===== config.mk =====
export PLATFORM = ihp-sg13g2
export DESIGN_NAME = uart_rx
export DESIGN_NICKNAME = d
export VERILOG_FILES = /design/src/rtl/uart_rx.sv
export SDC_FILE = /design/constraint.sdc
export NUM_CORES = 1
export LEC_CHECK = 0
export ABC_AREA = 0
export BUFFER_PORTS_ARGS = -buffer_cell sg13g2_buf_2
export CORE_MARGIN = 20
export CORE_UTILIZATION = 50
export CTS_BUF_LIST = sg13g2_buf_8
export DETAILED_ROUTE_END_ITERATION = 10
export PLACE_DENSITY = 0.67
export SLEW_MARGIN = 10
export SYNTH_ARGS = -nofsm -noshare
export SYNTH_HDL_FRONTEND = slang
export SYNTH_SLANG_ARGS = --single-unit
export TNS_END_PERCENT = 50

===== constraint.sdc =====
create_clock -name i_clock -period 1.3 [get_ports i_clock]
set_input_delay 0.26 -clock i_clock [delete_from_list [all_inputs] [get_ports i_clock]]
set_output_delay 0.26 -clock i_clock [all_outputs]
set_load 0.01 [all_outputs]

===== src/rtl/uart_rx.sv =====
// uart_rx: oversampling UART receiver, LSB-first, optional parity, M_STOP stop bits.
// Define UART_RX_SYNC_EN to add a two-flop synchronizer on i_data (adds 2 clocks of latency).
// Without it, i_data must already be synchronous to i_clock.
module uart_rx #(
    parameter int unsigned NB_DATA         = 8,
    parameter int unsigned N_DATA          = 8,
    parameter int unsigned PARITY_CHECK    = 1,
    parameter int unsigned EVEN_ODD_PARITY = 1,
    parameter int unsigned M_STOP          = 1,
    parameter int unsigned OVERSAMPLE      = 16
) (
    input  logic               i_clock,
    input  logic               i_reset,
    input  logic               i_valid,
    input  logic               i_data,
    output logic [NB_DATA-1:0] o_data,
    output logic               o_rx_done,
    output logic               o_parity_err,
    output logic               o_frame_err
);

    localparam int unsigned TICK_W = $clog2(OVERSAMPLE);
    localparam int unsigned BIT_W  = $clog2(N_DATA + 1);
    localparam int unsigned STOP_W = $clog2(M_STOP + 1);

    localparam logic [TICK_W-1:0] TICK_MID  = TICK_W'(OVERSAMPLE / 2 - 1);
    localparam logic [TICK_W-1:0] TICK_LAST = TICK_W'(OVERSAMPLE - 1);
    localparam logic [BIT_W-1:0]  BIT_LAST  = BIT_W'(N_DATA - 1);
    localparam logic [STOP_W-1:0] STOP_LAST = STOP_W'(M_STOP - 1);

    typedef enum logic [2:0] {
        IDLE   = 3'd0,
        START  = 3'd1,
        DATA   = 3'd2,
        PARITY = 3'd3,
        STOP   = 3'd4
    } state_t;

    state_t              state_q;
    logic [TICK_W-1:0]   tick_q;
    logic [BIT_W-1:0]    bit_q;
    logic [STOP_W-1:0]   stop_q;
    logic [N_DATA-1:0]   shift_q;
    logic                perr_q;
    logic                ferr_q;
    logic                rx_line;
    logic                par_exp;

`ifdef UART_RX_SYNC_EN
    logic [1:0] sync_q;

    // Two-flop synchronizer; resets to the idle (high) line level.
    always_ff @(posedge i_clock) begin
        if (!i_reset) begin
            sync_q <= 2'b11;
        end else begin
            sync_q <= {sync_q[0], i_data};
        end
    end

    assign rx_line = sync_q[1];
`else
    assign rx_line = i_data;
`endif

    // Parity expected from the fully assembled data word.
    assign par_exp = (EVEN_ODD_PARITY != 0) ? (^shift_q) : (~^shift_q);

    // Receive FSM: counters advance only on i_valid; outputs load together on done.
    always_ff @(posedge i_clock) begin
        if (!i_reset) begin
            state_q      <= IDLE;
            tick_q       <= '0;
            bit_q        <= '0;
            stop_q       <= '0;
            shift_q      <= '0;
            perr_q       <= 1'b0;
            ferr_q       <= 1'b0;
            o_data       <= '0;
            o_rx_done    <= 1'b0;
            o_parity_err <= 1'b0;
            o_frame_err  <= 1'b0;
        end else begin
            o_rx_done <= 1'b0;
            if (i_valid) begin
                case (state_q)
                    IDLE: begin
                        if (!rx_line) begin
                            tick_q  <= '0;
                            state_q <= START;
                        end
                    end

                    START: begin
                        if (tick_q == TICK_MID) begin
                            tick_q <= '0;
                            if (!rx_line) begin
                                bit_q   <= '0;
                                stop_q  <= '0;
                                perr_q  <= 1'b0;
                                ferr_q  <= 1'b0;
                                state_q <= DATA;
                            end else begin
                                // Start bit did not hold through mid-bit: a glitch.
                                state_q <= IDLE;
                            end
                        end else begin
                            tick_q <= tick_q + TICK_W'(1);
                        end
                    end

                    DATA: begin
                        if (tick_q == TICK_LAST) begin
                            tick_q  <= '0;
                            shift_q <= {rx_line, shift_q[N_DATA-1:1]};
                            if (bit_q == BIT_LAST) begin
                                bit_q   <= '0;
                                state_q <= (PARITY_CHECK != 0) ? PARITY : STOP;
                            end else begin
                                bit_q <= bit_q + BIT_W'(1);
                            end
                        end else begin
                            tick_q <= tick_q + TICK_W'(1);
                        end
                    end

                    PARITY: begin
                        if (tick_q == TICK_LAST) begin
                            tick_q  <= '0;
                            perr_q  <= (rx_line != par_exp);
                            state_q <= STOP;
                        end else begin
                            tick_q <= tick_q + TICK_W'(1);
                        end
                    end

                    STOP: begin
                        if (tick_q == TICK_LAST) begin
                            tick_q <= '0;
                            if (!rx_line) begin
                                ferr_q <= 1'b1;
                            end
                            if (stop_q == STOP_LAST) begin
                                stop_q       <= '0;
                                state_q      <= IDLE;
                                o_rx_done    <= 1'b1;
                                o_data       <= NB_DATA'(shift_q);
                                o_parity_err <= (PARITY_CHECK != 0) ? perr_q : 1'b0;
                                o_frame_err  <= ferr_q | ~rx_line;
                            end else begin
                                stop_q <= stop_q + STOP_W'(1);
                            end
                        end else begin
                            tick_q <= tick_q + TICK_W'(1);
                        end
                    end

                    default: begin
                        state_q <= IDLE;
                    end
                endcase
            end
        end
    end

endmodule


===== ihp-sg13g2_excerpts/config.mk =====
# Excerpt of ihp-sg13g2/config.mk
# A value set with ?= is a default, which the design's own settings replace.
export DONT_USE_CELLS += \
sg13g2_lgcp_1 \
sg13g2_sighold \
sg13g2_slgcp_1 \
sg13g2_dfrbp_2
export IO_PLACER_V ?= Metal2
export IO_PLACER_H ?= Metal3
export MIN_ROUTING_LAYER    ?= Metal2
export MAX_ROUTING_LAYER    ?= Metal5

===== ihp-sg13g2_excerpts/tech.lef =====
# Excerpt of ihp-sg13g2/lef/sg13g2_tech.lef
LAYER Metal1
  TYPE ROUTING ;
  DIRECTION HORIZONTAL ;
  PITCH 0.42 ;
  WIDTH 0.16 ;
END Metal1
LAYER Metal2
  TYPE ROUTING ;
  DIRECTION VERTICAL ;
  PITCH 0.48 ;
  WIDTH 0.20 ;
END Metal2
LAYER Metal3
  TYPE ROUTING ;
  DIRECTION HORIZONTAL ;
  PITCH 0.42 ;
  WIDTH 0.20 ;
END Metal3
LAYER Metal4
  TYPE ROUTING ;
  DIRECTION VERTICAL ;
  PITCH 0.48 ;
  WIDTH 0.20 ;
END Metal4
LAYER Metal5
  TYPE ROUTING ;
  DIRECTION HORIZONTAL ;
  PITCH 0.42 ;
  WIDTH 0.20 ;
END Metal5
# Excerpt of ihp-sg13g2/lef/sg13g2_stdcell.lef
SITE CoreSite
  CLASS CORE ;
  SIZE 0.48 BY 3.78 ;
END CoreSite

===== ihp-sg13g2_excerpts/setRC.tcl =====
# Excerpt of ihp-sg13g2/setRC.tcl
# kohm/um and pF/um, for estimates until the routed wires are extracted.
set_layer_rc -layer Metal2 -resistance 2.53519E-03 -capacitance 1.69121E-04
set_layer_rc -layer Metal3 -resistance 1.54329E-03 -capacitance 1.82832E-04
set_layer_rc -layer Metal4 -resistance 6.31424E-04 -capacitance 1.66454E-04
set_layer_rc -layer Metal5 -resistance 6.84051E-04 -capacitance 8.57431E-05
set_wire_rc -signal -resistance 2.07259E-03 -capacitance 1.73072E-04
set_wire_rc -clock -resistance 2.48603E-03 -capacitance 1.44812E-04

===== ihp-sg13g2_excerpts/cells.lib =====
/* An excerpt, not the whole library; the values are those that the flow read. It holds, for a
   selection of cell families, the type with the most instances after synthesis of run 1. It also
   covers part of the worst setup path after layout of run 1. Some of that path's arcs have their
   delay table, in full. Other cells, attributes and tables are omitted. */
/* ihp-sg13g2/lib/sg13g2_stdcell_typ_1p20V_25C.lib */
library (sg13g2_stdcell_typ_1p20V_25C) {
  delay_model : table_lookup;
  capacitive_load_unit (1,pf);
  leakage_power_unit : "1pW";
  time_unit : "1ns";
  voltage_unit : "1V";
  input_threshold_pct_fall : 50;
  input_threshold_pct_rise : 50;
  nom_temperature : 25;
  nom_voltage : 1.2;
  output_threshold_pct_fall : 50;
  output_threshold_pct_rise : 50;
  slew_lower_threshold_pct_fall : 20;
  slew_lower_threshold_pct_rise : 20;
  slew_upper_threshold_pct_fall : 80;
  slew_upper_threshold_pct_rise : 80;
  operating_conditions (sg13g2_stdcell_typ_1p20V_25C) {
    process : 1;
    temperature : 25;
    voltage : 1.2;
  }
  lu_table_template (TIMING_DELAY_7x7ds1) {
    variable_1 : input_net_transition;
    variable_2 : total_output_net_capacitance;
  }
  cell (sg13g2_a21oi_1) {
    area : 9.072;
    cell_leakage_power : 114.477;
    pin (Y) {
      direction : "output";
      function : "!((A1*A2)+B1)";
      max_capacitance : 0.3;
      timing () {
        related_pin : "A2";
        timing_sense : negative_unate;
        timing_type : combinational;
        cell_fall (TIMING_DELAY_7x7ds1) {
          index_1 ("0.0186, 0.0966, 0.174, 0.3294, 0.6408, 1.263, 2.5074");
          index_2 ("0.001, 0.0234, 0.039, 0.0648, 0.108, 0.18, 0.3");
          values ( \
            "0.0437264, 0.138243, 0.202253, 0.307777, 0.484323, 0.777835, 1.26719", \
            "0.0725252, 0.175583, 0.240124, 0.345771, 0.522307, 0.816419, 1.30523", \
            "0.0914559, 0.207923, 0.275062, 0.381905, 0.558629, 0.85247, 1.34211", \
            "0.117786, 0.261257, 0.336195, 0.449849, 0.629933, 0.924408, 1.41415", \
            "0.153592, 0.344823, 0.436272, 0.566693, 0.762833, 1.06775, 1.55973", \
            "0.200996, 0.46861, 0.587389, 0.752247, 0.983912, 1.32493, 1.84301", \
            "0.265774, 0.637842, 0.805929, 1.027, 1.32473, 1.73945, 2.33171" \
          );
        }
      }
    }
    pin (A1) {
      direction : "input";
      capacitance : 0.00301392;
      rise_capacitance : 0.00298592;
      fall_capacitance : 0.00304192;
    }
    pin (A2) {
      direction : "input";
      capacitance : 0.00304949;
      rise_capacitance : 0.00309582;
      fall_capacitance : 0.00300316;
    }
    pin (B1) {
      direction : "input";
      capacitance : 0.00287829;
      rise_capacitance : 0.0029488;
      fall_capacitance : 0.00280779;
    }
  }
  cell (sg13g2_and2_1) {
    area : 9.072;
    cell_leakage_power : 137.61;
    pin (X) {
      direction : "output";
      function : "(A*B)";
      max_capacitance : 0.3;
      timing () {
        related_pin : "B";
        timing_sense : positive_unate;
        timing_type : combinational;
        cell_rise (TIMING_DELAY_7x7ds1) {
          index_1 ("0.0186, 0.0966, 0.174, 0.3294, 0.6408, 1.263, 2.5074");
          index_2 ("0.001, 0.0234, 0.039, 0.0648, 0.108, 0.18, 0.3");
          values ( \
            "0.0708644, 0.139707, 0.183297, 0.254913, 0.374553, 0.573992, 0.906072", \
            "0.101782, 0.171414, 0.21506, 0.286705, 0.406499, 0.60576, 0.938076", \
            "0.12286, 0.19369, 0.237393, 0.309169, 0.428788, 0.628273, 0.960245", \
            "0.153264, 0.226618, 0.270243, 0.341977, 0.461873, 0.661303, 0.993491", \
            "0.194895, 0.275986, 0.319144, 0.390797, 0.510158, 0.709518, 1.04161", \
            "0.249501, 0.343695, 0.388548, 0.460117, 0.57928, 0.778562, 1.11102", \
            "0.321032, 0.436225, 0.485923, 0.559083, 0.679413, 0.879465, 1.2122" \
          );
        }
      }
    }
    pin (A) {
      direction : "input";
      capacitance : 0.00254256;
      rise_capacitance : 0.00254437;
      fall_capacitance : 0.00254074;
    }
    pin (B) {
      direction : "input";
      capacitance : 0.00253612;
      rise_capacitance : 0.0025895;
      fall_capacitance : 0.00248274;
    }
  }
  cell (sg13g2_dfrbpq_1) {
    area : 48.9888;
    cell_leakage_power : 510.516;
    pin (Q) {
      direction : "output";
      function : "IQ";
      max_capacitance : 0.3;
    }
    pin (CLK) {
      direction : "input";
      capacitance : 0.00276968;
      rise_capacitance : 0.00296935;
      fall_capacitance : 0.00253673;
    }
    pin (D) {
      direction : "input";
      capacitance : 0.00141962;
      rise_capacitance : 0.00140953;
      fall_capacitance : 0.00142972;
    }
    pin (RESET_B) {
      direction : "input";
      capacitance : 0.00508666;
      rise_capacitance : 0.00509659;
      fall_capacitance : 0.00507838;
    }
    ff (IQ,IQN) {
      clear : "RESET_B'";
      clocked_on : "CLK";
      next_state : "D";
    }
  }
  cell (sg13g2_mux2_1) {
    area : 18.144;
    cell_leakage_power : 246.339;
    pin (X) {
      direction : "output";
      function : "(!S*A0)+(S*A1)";
      max_capacitance : 0.3;
    }
    pin (A0) {
      direction : "input";
      capacitance : 0.00278055;
      rise_capacitance : 0.00282301;
      fall_capacitance : 0.00273808;
    }
    pin (A1) {
      direction : "input";
      capacitance : 0.00288461;
      rise_capacitance : 0.0029269;
      fall_capacitance : 0.00284232;
    }
    pin (S) {
      direction : "input";
      capacitance : 0.00505031;
      rise_capacitance : 0.00509659;
      fall_capacitance : 0.00500403;
    }
  }
  cell (sg13g2_nor2_1) {
    area : 7.2576;
    cell_leakage_power : 82.9235;
    pin (Y) {
      direction : "output";
      function : "!(A+B)";
      max_capacitance : 0.3;
    }
    pin (A) {
      direction : "input";
      capacitance : 0.00304068;
      rise_capacitance : 0.00301218;
      fall_capacitance : 0.00306918;
    }
    pin (B) {
      direction : "input";
      capacitance : 0.00291906;
      rise_capacitance : 0.00299277;
      fall_capacitance : 0.00284534;
    }
  }
}

The excerpt's cells in the synthesized netlist of run 1
Cells by type
  dfrbpq_1: number 32, area 1567.6 um2
  and2_1: number 22, area 199.6 um2
  mux2_1: number 20, area 362.9 um2
  a21oi_1: number 15, area 136.1 um2
  nor2_1: number 15, area 108.9 um2
  other types (22): number 72, area 729.4 um2
  total: number 176, area 3104.4 um2

Slew, load and delay along the final worst setup path of run 1
Extracted parasitics: loads include the wires, and delays are computed at the effective capacitance, not at the whole load.
Launch
  path kind: register to register
  clock arrival at the launching flip-flop: 0.1678 ns
Arc by arc
  dfrbpq_1: arc CLK->Q, transitions rise->rise, input wire delay 0.0000 ns, input transition 0.0241 ns, fanout 2, output load 0.0087 pF, arc delay 0.1813 ns, arrival at the output 0.3491 ns
  buf_1: arc A->X, transitions rise->rise, input wire delay 0.0001 ns, input transition 0.0450 ns, fanout 7, output load 0.0294 pF, arc delay 0.1433 ns, arrival at the output 0.4924 ns
  and2_1: arc B->X, transitions rise->rise, input wire delay 0.0004 ns, input transition 0.1255 ns, fanout 4, output load 0.0186 pF, arc delay 0.1646 ns, arrival at the output 0.6575 ns
  mux2_1: arc A0->X, transitions rise->rise, input wire delay 0.0002 ns, input transition 0.0876 ns, fanout 1, output load 0.0043 pF, arc delay 0.1189 ns, arrival at the output 0.7766 ns
  nand4_1: arc D->Y, transitions rise->fall, input wire delay 0.0000 ns, input transition 0.0418 ns, fanout 4, output load 0.0185 pF, arc delay 0.2306 ns, arrival at the output 1.0072 ns
  o21ai_1: arc A1->Y, transitions fall->rise, input wire delay 0.0002 ns, input transition 0.2317 ns, fanout 1, output load 0.0036 pF, arc delay 0.1445 ns, arrival at the output 1.1520 ns
  a21oi_1: arc A2->Y, transitions rise->fall, input wire delay 0.0000 ns, input transition 0.0945 ns, fanout 1, output load 0.0059 pF, arc delay 0.0943 ns, arrival at the output 1.2463 ns
End of the path
  arrival: 1.2464 ns
  required time: 1.3398 ns
  slack: 0.0934 ns

==> flow_metrics.tcl, run 1 <==
set metrics [dict create \
    run_status "complete, no violations" \
    grt_setup_unrepaired "no" \
    routedWlPerCell_um 20.2 \
    via_count 1338 \
    cts_tree "built" \
    total_power_density_per_cell_area_mw_per_mm2 591 \
    num_antenna_cells 0 \
    drtAntennaViolNets 0 \
    clock_edge_transition_at_the_registers_on_the_reported_setup_and_hold_paths_ns 0.02 \
    drt_first_pass_iters 4 \
    crit_path_end_kind "register" \
    chipWidth_um 119 \
    cts_root_buffer "sg13g2_buf_8" \
    final_min_period_over_clock_period 0.928 \
    final_net_count 246 \
    critical_path_arrival_ns 1.25 \
    synthFlopType "sg13g2_dfrbpq_1" \
    achievable-frequency_mhz 829 \
    rrSetupSlack_ns 0.09 \
    die_y_um 119 \
    postLayoutCoreUtil 0.630 \
    grt_pass1_wl_um 7930 \
    start_util 0.525 \
    final_report_max_slew_violation_count 0 \
    grt_start_max_net_pins 9 \
    cts_resized 0 \
    drv_fanout 0 \
    gp_congestion 0.471 \
    yosysSeqAreaShare 0.505 \
    ir_drop_v 0.00363 \
    synth.avg_cell_area_um2 17.6 \
    wirelength_um 4840 \
    ys_seq_elements 32 \
    grt_antenna_before_repair 0 \
    core_region_area_mm2 0.00591 \
    report.final.hold_viol_count 0 \
    synth.top_cells.by_area "sg13g2_dfrbpq_1 50%, sg13g2_mux2_1 12%, sg13g2_and2_1 6.4%" \
    cts_hold_repair.buffers 0 \
    synth_cell_types 27 \
    cts_post_setup_buffers_inserted 0 \
    largest_stage_delay_on_the_critical_path_ns 0.23 \
    tightest_slew_ns 0.289 \
    tns_ns 0 \
    drt-vias-per-instance 5.58 \
    clock_path_buffers 2 \
    post_synth_instance_area_mm2 0.00310 \
    crit_path_launch_type "register" \
    finalCriticalPeriod_ns 1.21 \
    global_route.usage.total 0.0512 \
    postSynthCellCount 176 \
    worstPathCellList "buf_1, and2_1, mux2_1, nand4_1, o21ai_1, a21oi_1" \
    dieArea_mm2 0.0141 \
    design.portCount 15 \
    most-common-layout-cells "32 x sg13g2_dfrbpq_1, 32 x sg13g2_tiehi, 22 x sg13g2_and2_1" \
    final.fill_count 298 \
    worstSetupPathType "reg -> reg" \
    static-leakage-power_nw 157 \
    grt_pass1_vias 1337 \
    setup_viol_count_final 0 \
    finClkSkew_ns 0.00334 \
    maxCapViolCount 0 \
    place.detailed.hpwl_um 3820 \
    synthDominantAreaCellType "sg13g2_dfrbpq_1" \
    hold-worst-slack_ns 0.295 \
    drive_above_1_share 0.104 \
    gr-total-overflow 0 \
    worst_skew_pair.late_latency_ns 0.17 \
    crit_slowest_cell "sg13g2_nand4_1" \
    synth.top_cell.area_share 0.505 \
    cts_inserted_buffers 9 \
    cts.htree.levels 3 \
    tapcell.inserted 0 \
    numPortBuffers 14 \
    row_count 20 \
    crit_path_max_fanout 7 \
    worst_ep_required_time_ns 1.34 \
    max-slew-margin-rel 0.885 \
    area.growth.synth_to_final_pct 20.0 \
    synth.yosys.warnings 1 \
    drt_iter0_drc 66 \
    holdCritPathClass "in -> reg" \
    drc_errors 0 \
    clkSinkCount 32 \
]
flip-flops by register name, summed over array words and instances (netlist names):
| name | flops |
|---|---|
| o_data | 8 |
| shift_q | 8 |
| bit_q | 4 |
| tick_q | 4 |
| state_q | 3 |
| ferr_q | 1 |
| o_frame_err | 1 |
| o_parity_err | 1 |
| o_rx_done | 1 |
| perr_q | 1 |
metal layers:
layer / routed length, µm / part of all wire / GRT usage / up-vias
Metal5: 12 / 0.0025 / 0 / -
Metal4: 39 / 0.0081 / 0 / 2
Metal2: 2820 / 0.58 / 0.139 / 595
Metal3: 1970 / 0.41 / 0.0745 / 15
Metal1: - / - / - / 726
power by group:
part,switching [mW],internal (mW),total (mW)
combinational,0.0555,0.0287,0.0842
clock,0.263,0.506,0.769
sequential,0.00544,1.34,1.35
total,0.324,1.88,2.20
final timing paths:
check,to,from,depth (start not counted)
worst max-delay path,bit_q[2]$_SDFFE_PN0P_,tick_q[3]$_SDFFE_PN0P_,6
worst min-delay path,tick_q[0]$_SDFFE_PN0P_,i_reset,2
worst max register to register,bit_q[2]$_SDFFE_PN0P_,tick_q[3]$_SDFFE_PN0P_,6
worst min register to register,perr_q$_SDFFE_PN0P_,perr_q$_SDFFE_PN0P_,2
cell usage after synthesis, types with 3 or more instances:
library cell,n
sg13g2_a21oi_1,15
sg13g2_and2_1,22
sg13g2_and3_1,3
sg13g2_buf_1,4
sg13g2_dfrbpq_1,32
sg13g2_inv_1,4
sg13g2_mux2_1,20
sg13g2_nand2_1,9
sg13g2_nand2b_1,5
sg13g2_nand3_1,3
sg13g2_nand4_1,5
sg13g2_nor2_1,15
sg13g2_nor2b_1,4
sg13g2_o21ai_1,10
sg13g2_xnor2_1,7
per-stage QoR:
| stage | cell area, µm² | cells | worst slack, ns | power (mW) |
|---|---|---|---|---|
| floorplan | 3330 | 207 | 0.178 | 1.42 |
| global placement | 3500 | 229 | 0.0709 | 1.43 |
| detailed placement | 3500 | 229 | 0.0375 | 1.44 |
| CTS | 3710 | 238 | 0.0592 | 2.22 |
| global route | 3720 | 240 | 0.00451 | 2.26 |
| finish | 3720 | 240 | 0.0934 | 2.20 |
cells by family after synthesis:
| family | synth area share |
|---|---|
| mux | 0.117 |
| flops | 0.505 |
| other cells | 0.00234 |
| compound gates | 0.0818 |
| buf+inv | 0.0316 |
| xor+xnor | 0.0374 |
| simple gates | 0.225 |
layout make-up:
cell class              instances  area [µm²]  share of cell area
repair buffers                 32         259              0.0697
clock buffers                   9         212              0.0570
tie cells                      32         232              0.0623
flip-flops and latches         32        1570               0.421
multi-input cells             131        1430               0.384
inverters                       4        21.8             0.00585
critical path, delay by kind of cell (launching register included):
kind            cells  cell delay (ns)
flops               1             0.18
buf+inv             1             0.14
mux                 1             0.12
compound gates      2             0.23
simple gates        2             0.39
Note: power is estimated with default switching activity, not from simulation.
==> run 2: changes to the inputs <==
--- a/config.mk
+++ b/config.mk
@@ -11,7 +11,9 @@
 export CORE_UTILIZATION = 50
 export CTS_BUF_LIST = sg13g2_buf_8
 export DETAILED_ROUTE_END_ITERATION = 10
-export PLACE_DENSITY = 0.67
+export PLACE_DENSITY_LB_ADDON = 0.12
+export SETUP_SLACK_MARGIN = 0.02
+export SKIP_CTS_REPAIR_TIMING = 1
 export SLEW_MARGIN = 10
 export SYNTH_ARGS = -nofsm -noshare
 export SYNTH_HDL_FRONTEND = slang
==> run 2 against run 1 <==
Net effect:
- count of clock-buffer cells in the layout unchanged
- critical path depth did not move
- die area stayed put
- worst setup slack worse by 0.0040 ns
- highest routed layer is now Metal4
==> flow_metrics.tcl, run 2 (synthesis results as in run 1) <==
set metrics [dict create \
    run_status "complete, no violations" \
    die_y_um 119 \
    static-leakage-power_nw 154 \
    finalInstanceArea_mm2 0.00372 \
    chipWidth_um 119 \
    drt_iter0_drc 62 \
    detailed_place.area_mm2 0.00350 \
    worst_ep_required_time_ns 1.35 \
    grt_antenna_before_repair 0 \
    report.final.hold_viol_count 0 \
    final_min_period_over_clock_period 0.931 \
    multi_input_combinational_cell_area_mm2 0.00143 \
    cp-startpoint "state_q[0]$_SDFFE_PN0P_" \
    drc_errors 0 \
    finClkSkew_ns 0.00467 \
    critical_path_arrival_ns 1.26 \
    grt_start_max_net_pins 9 \
    drv_fanout 0 \
    final_cells 238 \
    max-slew-margin-rel 0.870 \
    dieArea_mm2 0.0141 \
    drive_above_1_share 0.118 \
    design.portCount 15 \
    grt_setup_unrepaired "yes" \
    place.detailed.hpwl_um 3890 \
    routedWlPerCell_um 20.9 \
    crit_path_launch_type "register" \
    numPortBuffers 14 \
    global_route.usage.total 0.0533 \
    final_report_max_slew_violation_count 0 \
    most-common-layout-cells "32 x sg13g2_dfrbpq_1, 32 x sg13g2_tiehi, 22 x sg13g2_and2_1" \
    min-delay-start "i_reset" \
    clock_edge_transition_at_the_registers_on_the_reported_setup_and_hold_paths_ns 0.03 \
    grt_pass1_vias 1391 \
    row_count 20 \
    holdCritPathClass "in -> reg" \
    metal3WireLength_um 1960 \
    cts_inserted_buffers 9 \
    final.fill_count 316 \
    worstReg2RegStart "state_q[0]$_SDFFE_PN0P_" \
    gr-total-overflow 0 \
    cts_tree "built" \
    area.growth.synth_to_final_pct 19.7 \
    drt_first_pass_iters 4 \
    achievable-frequency_mhz 826 \
    hold-worst-slack_ns 0.275 \
    ff_latch_area_mm2 0.00157 \
    tightest_slew_ns 0.325 \
    gp_congestion 0.470 \
    core_region_area_mm2 0.00591 \
    clkSinkCount 32 \
    wirelength_metal2_um 2950 \
    crit_path_max_fanout 8 \
    wl_metal4_um 73 \
    worst_skew_pair.late_latency_ns 0.17 \
    finalCriticalPeriod_ns 1.21 \
    drtAntennaViolNets 0 \
    maxCapViolCount 0 \
    grt_pass1_wl_um 8220 \
    via_count 1310 \
    cts_root_buffer "sg13g2_buf_8" \
    tapcell.inserted 0 \
    start_util 0.525 \
    worstSetupPathType "reg -> reg" \
    tns_ns 0 \
    clock_path_buffers 2 \
    final_net_count 244 \
    postLayoutCoreUtil 0.628 \
    wirelength_um 4980 \
    crit_path_end_kind "register" \
    cts.htree.levels 3 \
    total_power_density_per_cell_area_mw_per_mm2 592 \
    largest_registers "o_data (8), shift_q (8)" \
    num_antenna_cells 0 \
    numPlacedInstances 229 \
    setup_viol_count_final 0 \
    ir_drop_v 0.00735 \
    drt-vias-per-instance 5.50 \
]
==> run 2: changes by cell type in the layout (fill, tap and decap cells not counted), sizes merged <==
cell	change
buf	-2
==> run 2: stage by stage <==
stage	total power, mW	setup WS [ns]
2_1_floorplan	1.42	0.178
3_3_place_gp	1.43	0.133
3_5_place_dp	1.44	0.0768
4_1_cts	2.21	0.0794
5_1_grt	2.26	0.0113
6_report	2.20	0.0894
==> run 2: worst paths after layout <==
kind / end / slack [ns] / cells after the start
worst min register to register: perr_q$_SDFFE_PN0P_ / 0.29 / 2
worst min-delay path: o_data[6]$_SDFFE_PN0P_ / 0.28 / 2
worst max-delay path: o_data[4]$_SDFFE_PN0P_ / 0.09 / 6
worst max register to register: o_data[4]$_SDFFE_PN0P_ / 0.09 / 6
==> run 2: per-layer routing <==
| metal | up-vias | global-route usage | part of all wire |
|---|---|---|---|
| Metal1 | 722 | - | - |
| Metal2 | 562 | 0.151 | 0.59 |
| Metal5 | - | 0 | 0 |
| Metal3 | 26 | 0.0724 | 0.39 |
| Metal4 | 0 | 0 | 0.015 |
==> run 2: where the power goes <==
group	internal [mW]	total (mW)	switching, mW
combinational	0.0278	0.0834	0.0556
clock	0.506	0.771	0.265
sequential	1.34	1.35	0.00510
total	1.88	2.20	0.326
==> run 2: cell type report <==
class | count | share of cell area
clock buffers | 9 | 0.0571
tie cells | 32 | 0.0625
repair buffers | 30 | 0.0674
flip-flops and latches | 32 | 0.422
inverters | 4 | 0.00586
multi-input cells | 131 | 0.385
==> run 2: worst max-delay path, stage by stage (launching register included) <==
cell and delay (ns):
sg13g2_dfrbpq_1 0.23, sg13g2_buf_1 0.12, sg13g2_nor2_1 0.14, sg13g2_nand4_1 0.19
sg13g2_buf_2 0.18, sg13g2_mux2_1 0.15, sg13g2_and2_1 0.08
==> run 3: changes to the inputs <==
--- a/config.mk
+++ b/config.mk
@@ -11,7 +11,7 @@
 export CORE_UTILIZATION = 50
 export CTS_BUF_LIST = sg13g2_buf_8
 export DETAILED_ROUTE_END_ITERATION = 10
-export PLACE_DENSITY_LB_ADDON = 0.12
+export PLACE_DENSITY = 0.7
 export SETUP_SLACK_MARGIN = 0.02
 export SKIP_CTS_REPAIR_TIMING = 1
 export SLEW_MARGIN = 10
==> run 3 against run 2 <==
Net effect:
- via count rose by 1.7%
- first-iteration DRC count fell by 11%
- cell count increased by 0.42%
- critical endpoint is now shift_q[6]$_SDFFE_PN0P_
==> flow_metrics.tcl, run 3 (synthesis results as in run 1) <==
set metrics [dict create \
    final_net_count 245 \
    drt_iter0_drc 55 \
    holdCritPathClass "in -> reg" \
    cts_inserted_buffers 9 \
    numPortBuffers 14 \
    grt_antenna_before_repair 0 \
    static-leakage-power_nw 154 \
    die_y_um 119 \
    crit_path_max_fanout 8 \
    final_cells 239 \
    fin_ws_ns 0.111 \
    grt_start_max_net_pins 9 \
    detailed_place.area_mm2 0.00348 \
    cts_tree "built" \
    drive_above_1_share 0.117 \
    numPlacedInstances 227 \
    postLayoutCoreUtil 0.629 \
    cts.htree.levels 3 \
    worstSetupPathType "reg -> reg" \
    via_count 1332 \
    drt_first_pass_iters 4 \
    reg2regPathDepth 5 \
    grt_pass1_wl_um 8190 \
    tightest_slew_ns 0.241 \
    global_route.usage.total 0.0547 \
    clock_edge_transition_at_the_registers_on_the_reported_setup_and_hold_paths_ns 0.02 \
    total_power_density_per_cell_area_mw_per_mm2 592 \
    hold-worst-slack_ns 0.290 \
    pre_cts_slack_ns 0.0681 \
    run_status "complete, no violations" \
    gp_congestion 0.464 \
    worst_skew_pair.late_latency_ns 0.17 \
    crit_path_launch_type "register" \
    row_count 20 \
    finalInstanceArea_mm2 0.00372 \
    core_region_area_mm2 0.00591 \
    critical_path_arrival_ns 1.24 \
    finClkSkew_ns 0.00120 \
    final_report_max_slew_violation_count 0 \
    achievable-frequency_mhz 841 \
    maxCapViolCount 0 \
    max-slew-margin-rel 0.904 \
    ir_drop_v 0.00367 \
    crit_path_end_kind "register" \
    clock_path_buffers 2 \
    finalCriticalPeriod_ns 1.19 \
    cp-startpoint "tick_q[0]$_SDFFE_PN0P_" \
    drtAntennaViolNets 0 \
    cts_root_buffer "sg13g2_buf_8" \
    grt_pass1_vias 1331 \
    drc_errors 0 \
    r2r-end "shift_q[6]$_SDFFE_PN0P_" \
    report.final.hold_viol_count 0 \
    wirelength_um 5000 \
    routedWlPerCell_um 20.9 \
    drt-vias-per-instance 5.57 \
    worst_ep_required_time_ns 1.35 \
    design.portCount 15 \
    capturing_instance_or_port_of_the_critical_path "shift_q[6]$_SDFFE_PN0P_" \
    largest_registers "o_data (8), shift_q (8)" \
    totalPowerFinal_mw 2.20 \
    most-common-layout-cells "32 x sg13g2_dfrbpq_1, 32 x sg13g2_tiehi, 22 x sg13g2_and2_1" \
    area.growth.synth_to_final_pct 19.9 \
    grt_setup_unrepaired "no" \
    dieArea_mm2 0.0141 \
    start_util 0.525 \
    num_antenna_cells 0 \
    final_min_period_over_clock_period 0.915 \
    setup_viol_count_final 0 \
    tns_ns 0 \
    place.detailed.hpwl_um 3850 \
    chipWidth_um 119 \
    rrSetupSlack_ns 0.11 \
    drv_fanout 0 \
    tapcell.inserted 0 \
    worstReg2RegStart "tick_q[0]$_SDFFE_PN0P_" \
    min-delay-start "i_reset" \
    gr-total-overflow 0 \
    clkSinkCount 32 \
]
==> run 3: routing by layer <==
layer	part of all wire	global-route usage	wire, µm
Metal5	0	0	0
Metal4	0.050	0	249
Metal3	0.37	0.0691	1860
Metal2	0.58	0.162	2890
==> run 3: how the worst min path moves through the flow <==
stage	endpoint	slack (ns)	depth (start not counted)
2_1_floorplan	bit_q[3]$_SDFFE_PN0P_	0.26	2
3_3_place_gp	perr_q$_SDFFE_PN0P_	0.29	2
3_5_place_dp	bit_q[3]$_SDFFE_PN0P_	0.29	2
4_1_cts	shift_q[6]$_SDFFE_PN0P_	0.28	2
5_1_grt	shift_q[6]$_SDFFE_PN0P_	0.29	2
6_report	shift_q[6]$_SDFFE_PN0P_	0.29	2
==> run 3: cell type report <==
class                   count  area, µm²
clock buffers               9        212
fillers                   319       2190
inverters                   4       21.8
multi-input cells         131       1430
flip-flops and latches     32       1570
tie cells                  32        232
repair buffers             31        258
==> run 3: power by group <==
group          switching (mW)  internal, mW
logic                  0.0552        0.0292
clock network           0.266         0.506
registers             0.00523          1.34
total                   0.326          1.88
==> run 3: worst max-delay path, stage by stage, from the launching register on <==
cell and delay [ns]:
sg13g2_dfrbpq_1 0.24, sg13g2_and4_1 0.22, sg13g2_nand4_1 0.14, sg13g2_buf_1 0.21, sg13g2_mux2_1 0.17, sg13g2_and2_1 0.09
